$ cat src/rtl/decode_pipe.sv
// Decode stage: register file, per-register pending-write scoreboard and a one-entry registered output slot.
// Optional same-cycle writeback forwarding is compiled in when DECODE_BYPASS_EN is defined.
module decode_pipe #(
  parameter  int WIDTH = 16,
  parameter  int NREG  = 8,
  localparam int AW    = $clog2(NREG)
) (
  input  logic             clk,
  input  logic             rst,
  input  logic             in_valid,
  output logic             in_ready,
  input  logic [15:0]      instr,
  input  logic [WIDTH-1:0] pc_2,
  input  logic             use_rs,
  input  logic             use_rt,
  input  logic             reg_we,
  input  logic             sign_ext,
  input  logic             imm5,
  input  logic             is_jal,
  input  logic [1:0]       dst_mode,
  input  logic             wb_en,
  input  logic [AW-1:0]    wb_sel,
  input  logic [WIDTH-1:0] wb_data,
  input  logic             flush,
  output logic             out_valid,
  input  logic             out_ready,
  output logic [WIDTH-1:0] out_rd1,
  output logic [WIDTH-1:0] out_rd2,
  output logic [WIDTH-1:0] out_immd,
  output logic [WIDTH-1:0] out_pc_2,
  output logic [AW-1:0]    out_dst,
  output logic             out_we,
  output logic             out_jal
);

  typedef struct packed {
    logic [WIDTH-1:0] rd1;
    logic [WIDTH-1:0] rd2;
    logic [WIDTH-1:0] immd;
    logic [WIDTH-1:0] pc_2;
    logic [AW-1:0]    dst;
    logic             we;
    logic             jal;
  } out_t;

  logic [WIDTH-1:0] rf_q [NREG];
  logic [NREG-1:0]  pend_q, pend_d, pend_vis;
  logic [NREG-1:0]  wb_mask, set_mask;
  logic [AW-1:0]    rs, rt, rd, dst;
  logic [WIDTH-1:0] rd1, rd2, immd;
  logic             hazard, slot_free, accept;
  out_t             out_q, out_d;
  logic             out_valid_q, out_valid_d;
  logic             unused_instr_bits;

  assign rs = instr[8 +: AW];
  assign rt = instr[5 +: AW];
  assign rd = instr[2 +: AW];
  assign unused_instr_bits = ^instr[15:11];

  // NOTE: every variable driven in always_comb gets a default first, so no path leaves it unassigned and no latch is inferred.
  always_comb begin
    wb_mask = '0;
    if (wb_en) wb_mask[wb_sel] = 1'b1;
  end

  always_comb begin
    case (dst_mode)
      2'd0:    dst = rd;
      2'd1:    dst = rt;
      2'd2:    dst = rs;
      default: dst = AW'(NREG - 1);
    endcase
  end

`ifdef DECODE_BYPASS_EN
  // A writeback landing this cycle both supplies the operand and retires the pending write.
  assign pend_vis = pend_q & ~wb_mask;
  assign rd1      = (wb_en && wb_sel == rs) ? wb_data : rf_q[rs];
  assign rd2      = (wb_en && wb_sel == rt) ? wb_data : rf_q[rt];
`else
  assign pend_vis = pend_q;
  assign rd1      = rf_q[rs];
  assign rd2      = rf_q[rt];
`endif

  assign hazard    = (use_rs & pend_vis[rs]) | (use_rt & pend_vis[rt]);
  assign slot_free = ~out_valid_q | out_ready;
  assign in_ready  = slot_free & ~hazard & ~flush & ~rst;
  assign accept    = in_valid & in_ready;

  always_comb begin
    if (imm5) immd = {{(WIDTH-5){sign_ext & instr[4]}}, instr[4:0]};
    else      immd = {{(WIDTH-8){sign_ext & instr[7]}}, instr[7:0]};
  end

  // The set mask is applied after the clear, so a new writer wins over a retiring one.
  always_comb begin
    set_mask = '0;
    if (accept && reg_we) set_mask[dst] = 1'b1;
    pend_d = flush ? '0 : ((pend_q & ~wb_mask) | set_mask);
  end

  always_comb begin
    out_d       = out_q;
    out_valid_d = out_valid_q;
    if (flush) begin
      out_valid_d = 1'b0;
    end else if (accept) begin
      out_d.rd1   = rd1;
      out_d.rd2   = rd2;
      out_d.immd  = immd;
      out_d.pc_2  = pc_2;
      out_d.dst   = dst;
      out_d.we    = reg_we;
      out_d.jal   = is_jal;
      out_valid_d = 1'b1;
    end else if (out_ready) begin
      out_valid_d = 1'b0;
    end
  end

  // NOTE: state is updated with non-blocking assignments so every register samples pre-edge values.
  always_ff @(posedge clk) begin
    if (rst) begin
      pend_q      <= '0;
      out_valid_q <= 1'b0;
      out_q       <= '0;
      // NOTE: the register file is reset too, because software may read any register before writing it.
      for (int i = 0; i < NREG; i++) rf_q[i] <= '0;
    end else begin
      pend_q      <= pend_d;
      out_valid_q <= out_valid_d;
      out_q       <= out_d;
      if (wb_en) rf_q[wb_sel] <= wb_data;
    end
  end

  assign out_valid = out_valid_q;
  assign out_rd1   = out_q.rd1;
  assign out_rd2   = out_q.rd2;
  assign out_immd  = out_q.immd;
  assign out_pc_2  = out_q.pc_2;
  assign out_dst   = out_q.dst;
  assign out_we    = out_q.we;
  assign out_jal   = out_q.jal;

endmodule

$ cat config.mk
export PLATFORM = ihp-sg13g2
export DESIGN_NAME = decode_pipe
export DESIGN_NICKNAME = d
export VERILOG_FILES = /design/src/rtl/decode_pipe.sv
export SDC_FILE = /design/constraint.sdc
export NUM_CORES = 1
export LEC_CHECK = 0
export BUFFER_PORTS_ARGS = -buffer_cell sg13g2_buf_2
export CORE_ASPECT_RATIO = 0.6
export CORE_MARGIN = 35
export CORE_UTILIZATION = 55
export DETAILED_ROUTE_END_ITERATION = 7
export GPL_ROUTABILITY_DRIVEN = 0
export PLACE_DENSITY = 0.88
export SYNTH_ARGS = -nofsm -noshare
export SYNTH_HDL_FRONTEND = slang
export SYNTH_SLANG_ARGS = --single-unit
$ cat constraint.sdc
create_clock -name clk -period 3.3 [get_ports clk]
set_input_delay 0.66 -clock clk [delete_from_list [all_inputs] [get_ports clk]]
set_output_delay 0.66 -clock clk [all_outputs]
set_load 0.03 [all_outputs]
==> results.py <==
metrics = {
    "status": {
        "status": "finished, violations left",
        "violations": "max-fanout violations",
    },
    "routing": {
        "vias_per_cell": 6.097,
        "dr_total_vias": 8438,
        "drt_wl_total_mm": 46.09,
        "drtIter0Drc": 478,
        "drc": 0,
        "antenna_left": 0,
        "drt-wirelength-per-cell_um": 33.30,
        "first_pass_iters": 5,
    },
    "power_and_ir_drop": {
        "p_leak_nw": 820.7,
        "peakVddDrop_v": 0.002314,
        "power_density_nw_per_um2": 256.6,
    },
    "synthesis": {
        "ys_warn_count": 1,
        "syn_inst": 1006,
        "synth_area_sq_um": 19620,
        "synth_comb_area_leader": "multiplexers",
        "synth_compound_gate_area_share": 0.06474,
        "synth_seq_cells": 199,
        "ys_top_cells_by_area": "dfrbpq_1 50%, mux4_1 13%, nand2_1 9.8%",
        "synth_mux_area_frac": 0.2207,
        "synthFlopType": "dfrbpq_1",
        "yosys.area.top_type_share": 0.4969,
        "post_synth_xor_area_fraction": 0,
        "synth_top_area_cell": "dfrbpq_1",
        "yosysSeqAreaShare": 0.4969,
        "yosysUniqueCellTypes": 24,
        "avgSynthCellArea_sq_um": 19.50,
        "yosys.area_share.simple": 0.1566,
    },
    "floorplanning": {
        "start_util": 0.5764,
        "rows": 37,
        "die_width_um": 313.8,
        "nWellTaps": 0,
        "ios": 136,
        "die_h_um": 216.3,
        "core_sq_um": 34040,
        "die_area_sq_um": 67880,
    },
    "global_routing": {
        "busiest_layer": "Metal2",
        "antenna_found_initial": 0,
        "grt-ovfl-total": 0,
        "use_metal4": 0.0006123,
        "grtUsageTotal": 0.08639,
        "grt.metal2_usage": 0.2000,
        "metal3_usage": 0.1488,
        "grt_max_degree": 17,
        "grt_pass1_vias": 8713,
        "grt_pass1_wl_mm": 67.31,
    },
    "finish": {
        "fillers": 1501,
        "final_cell_mix": "266 x nand2_1, 199 x dfrbpq_1, 199 x tiehi",
        "final_common_cell": "nand2_1",
        "antenna_cells": 0,
        "multi_input_area_sq_um": 8671,
        "synthToLayoutAreaGrowth_pct": 19.02,
        "nets": 1444,
        "fin_area_sq_um": 23350,
        "drive_above_1_share": 0.1301,
        "seqCellArea_sq_um": 9749,
        "fin_util": 0.6860,
    },
    "worst_hold_path": {
        "hold_path_class": "reg2reg",
        "min-delay-start": "pend_q[5]",
        "holdPathStages": 2,
        "holdPathEnd": "pend_q[5]",
    },
    "worst_setup_path": {
        "r2r-start": "pend_q[7]",
        "required_ps": 2640,
        "end_kind": "primary output",
        "path_class": "in2out",
        "rrSetupSlack_ps": 1590,
        "cp_max_fo": 7,
        "r2r-end": "out_rd1[6]",
        "start_kind": "input pin",
        "worstPathArrival_ps": 1610,
        "worst-r2r-cell-count": 7,
    },
    "place": {
        "dp_hpwl_mm": 35.58,
        "place_area_sq_um": 21810,
        "pre_cts_slack_ps": 877.9,
        "io_buffers": 130,
    },
    "sta": {
        "drv_slew": 0,
        "setup_violations": 0,
        "period_needed_ps": 2267,
        "timing.final.ws_setup_ps": 1033,
        "fmax_mhz": 441.2,
        "rsz0062_at_grt": "no",
        "drv_fanout": 1,
        "finClkSkew_ps": 6.151,
        "tightest_slew_ps": 539.8,
        "relSlewSlack": 0.7847,
        "hold_viol_final": 0,
        "post-route-period-util": 0.6869,
        "whs_ps": 307.3,
        "fin_setup_tns_ps": 0,
    },
    "cts": {
        "clock-sinks": 199,
        "htree_levels": 5,
        "cts_resized": 0,
        "ctsHoldBuffers": 0,
        "cts_buffers": 49,
        "cts_setup_buffers": 0,
        "clock_path_buffers": 3,
        "clkSlewWorstSetupHoldPaths_ps": 30,
        "clk_latency_ps": 370,
        "tritoncts": "built",
        "root_buffer": "buf_8",
    },
    "run": {
        "cap_viol_max_count": 0,
    },
}
## layout make-up
class | count | area share
sequential | 199 | 0.4175
clock inverter | 7 | 0.001632
inverter | 5 | 0.001166
tie | 199 | 0.06186
timing repair buffer | 231 | 0.08199
multi-input combinational | 694 | 0.3714
clock buffer | 49 | 0.06442
## worst max-delay path: stages
cell and delay, ps:
buf_2 70, buf_1 280, inv_1 150, nand4_1 70
nand4_1 150, and3_1 110, buf_2 110
## per-layer routing
layer / share of wire / up-vias / wire, um
Metal1: - / 4225 / -
Metal2: 0.50 / 3907 / 22840
Metal3: 0.47 / 291 / 21560
Metal4: 0.034 / 15 / 1556
Metal5: 0.0030 / - / 136
## worst max path at each step
stage	end	depth (start not counted)	from	slack, ps
2_1_floorplan	in_ready	5	instr[10]	1380
3_3_place_gp	out_rd1[4]	7	instr[10]	910
3_5_place_dp	out_rd1[2]	7	instr[10]	880
4_1_cts	in_ready	7	instr[7]	1050
5_1_grt	in_ready	7	instr[7]	940
6_report	in_ready	7	instr[7]	1030
## flip-flops by register name, indices dropped and copies added, names as in the netlist, 3 cells and up
name	flops
out_rd1	16
out_immd	9
out_rd2	16
out_pc_2	16
rf_q	128
pend_q	8
out_dst	3
## logic make-up (layout without fill, tap and decap cells)
family / after synthesis / after routing
AND/OR/NAND/NOR: 388 / 388
flip-flops: 199 / 199
multiplexers: 166 / 166
AO/OA/AOI/OAI: 140 / 140
buffers and inverters: 112 / 292
other: 1 / 199
## where the power goes
group / switching [mW] / internal [mW]
registers: 0.0229 / 3.33
logic: 0.221 / 0.196
clock network: 0.773 / 1.45
## Yosys cell counts (3+ instances only)
cell	n
nand2_1	266
dfrbpq_1	199
a21oi_1	129
mux2_1	100
buf_1	70
nor2b_1	69
mux4_1	66
buf_2	27
nand2b_1	13
nand3_1	11
o21ai_1	11
buf_16	8
nand4_1	7
and2_1	6
inv_1	5
or2_1	5
nand3b_1	3
nor2_1	3
## per-stage QoR
stage,std cells,total power [mW]
4_1_cts,1384,5.984
2_1_floorplan,1204,3.692
3_5_place_dp,1328,3.788
3_3_place_gp,1328,3.777
5_1_grt,1384,6.125
6_report,1384,5.992
Power figures use the tool's default switching activity.
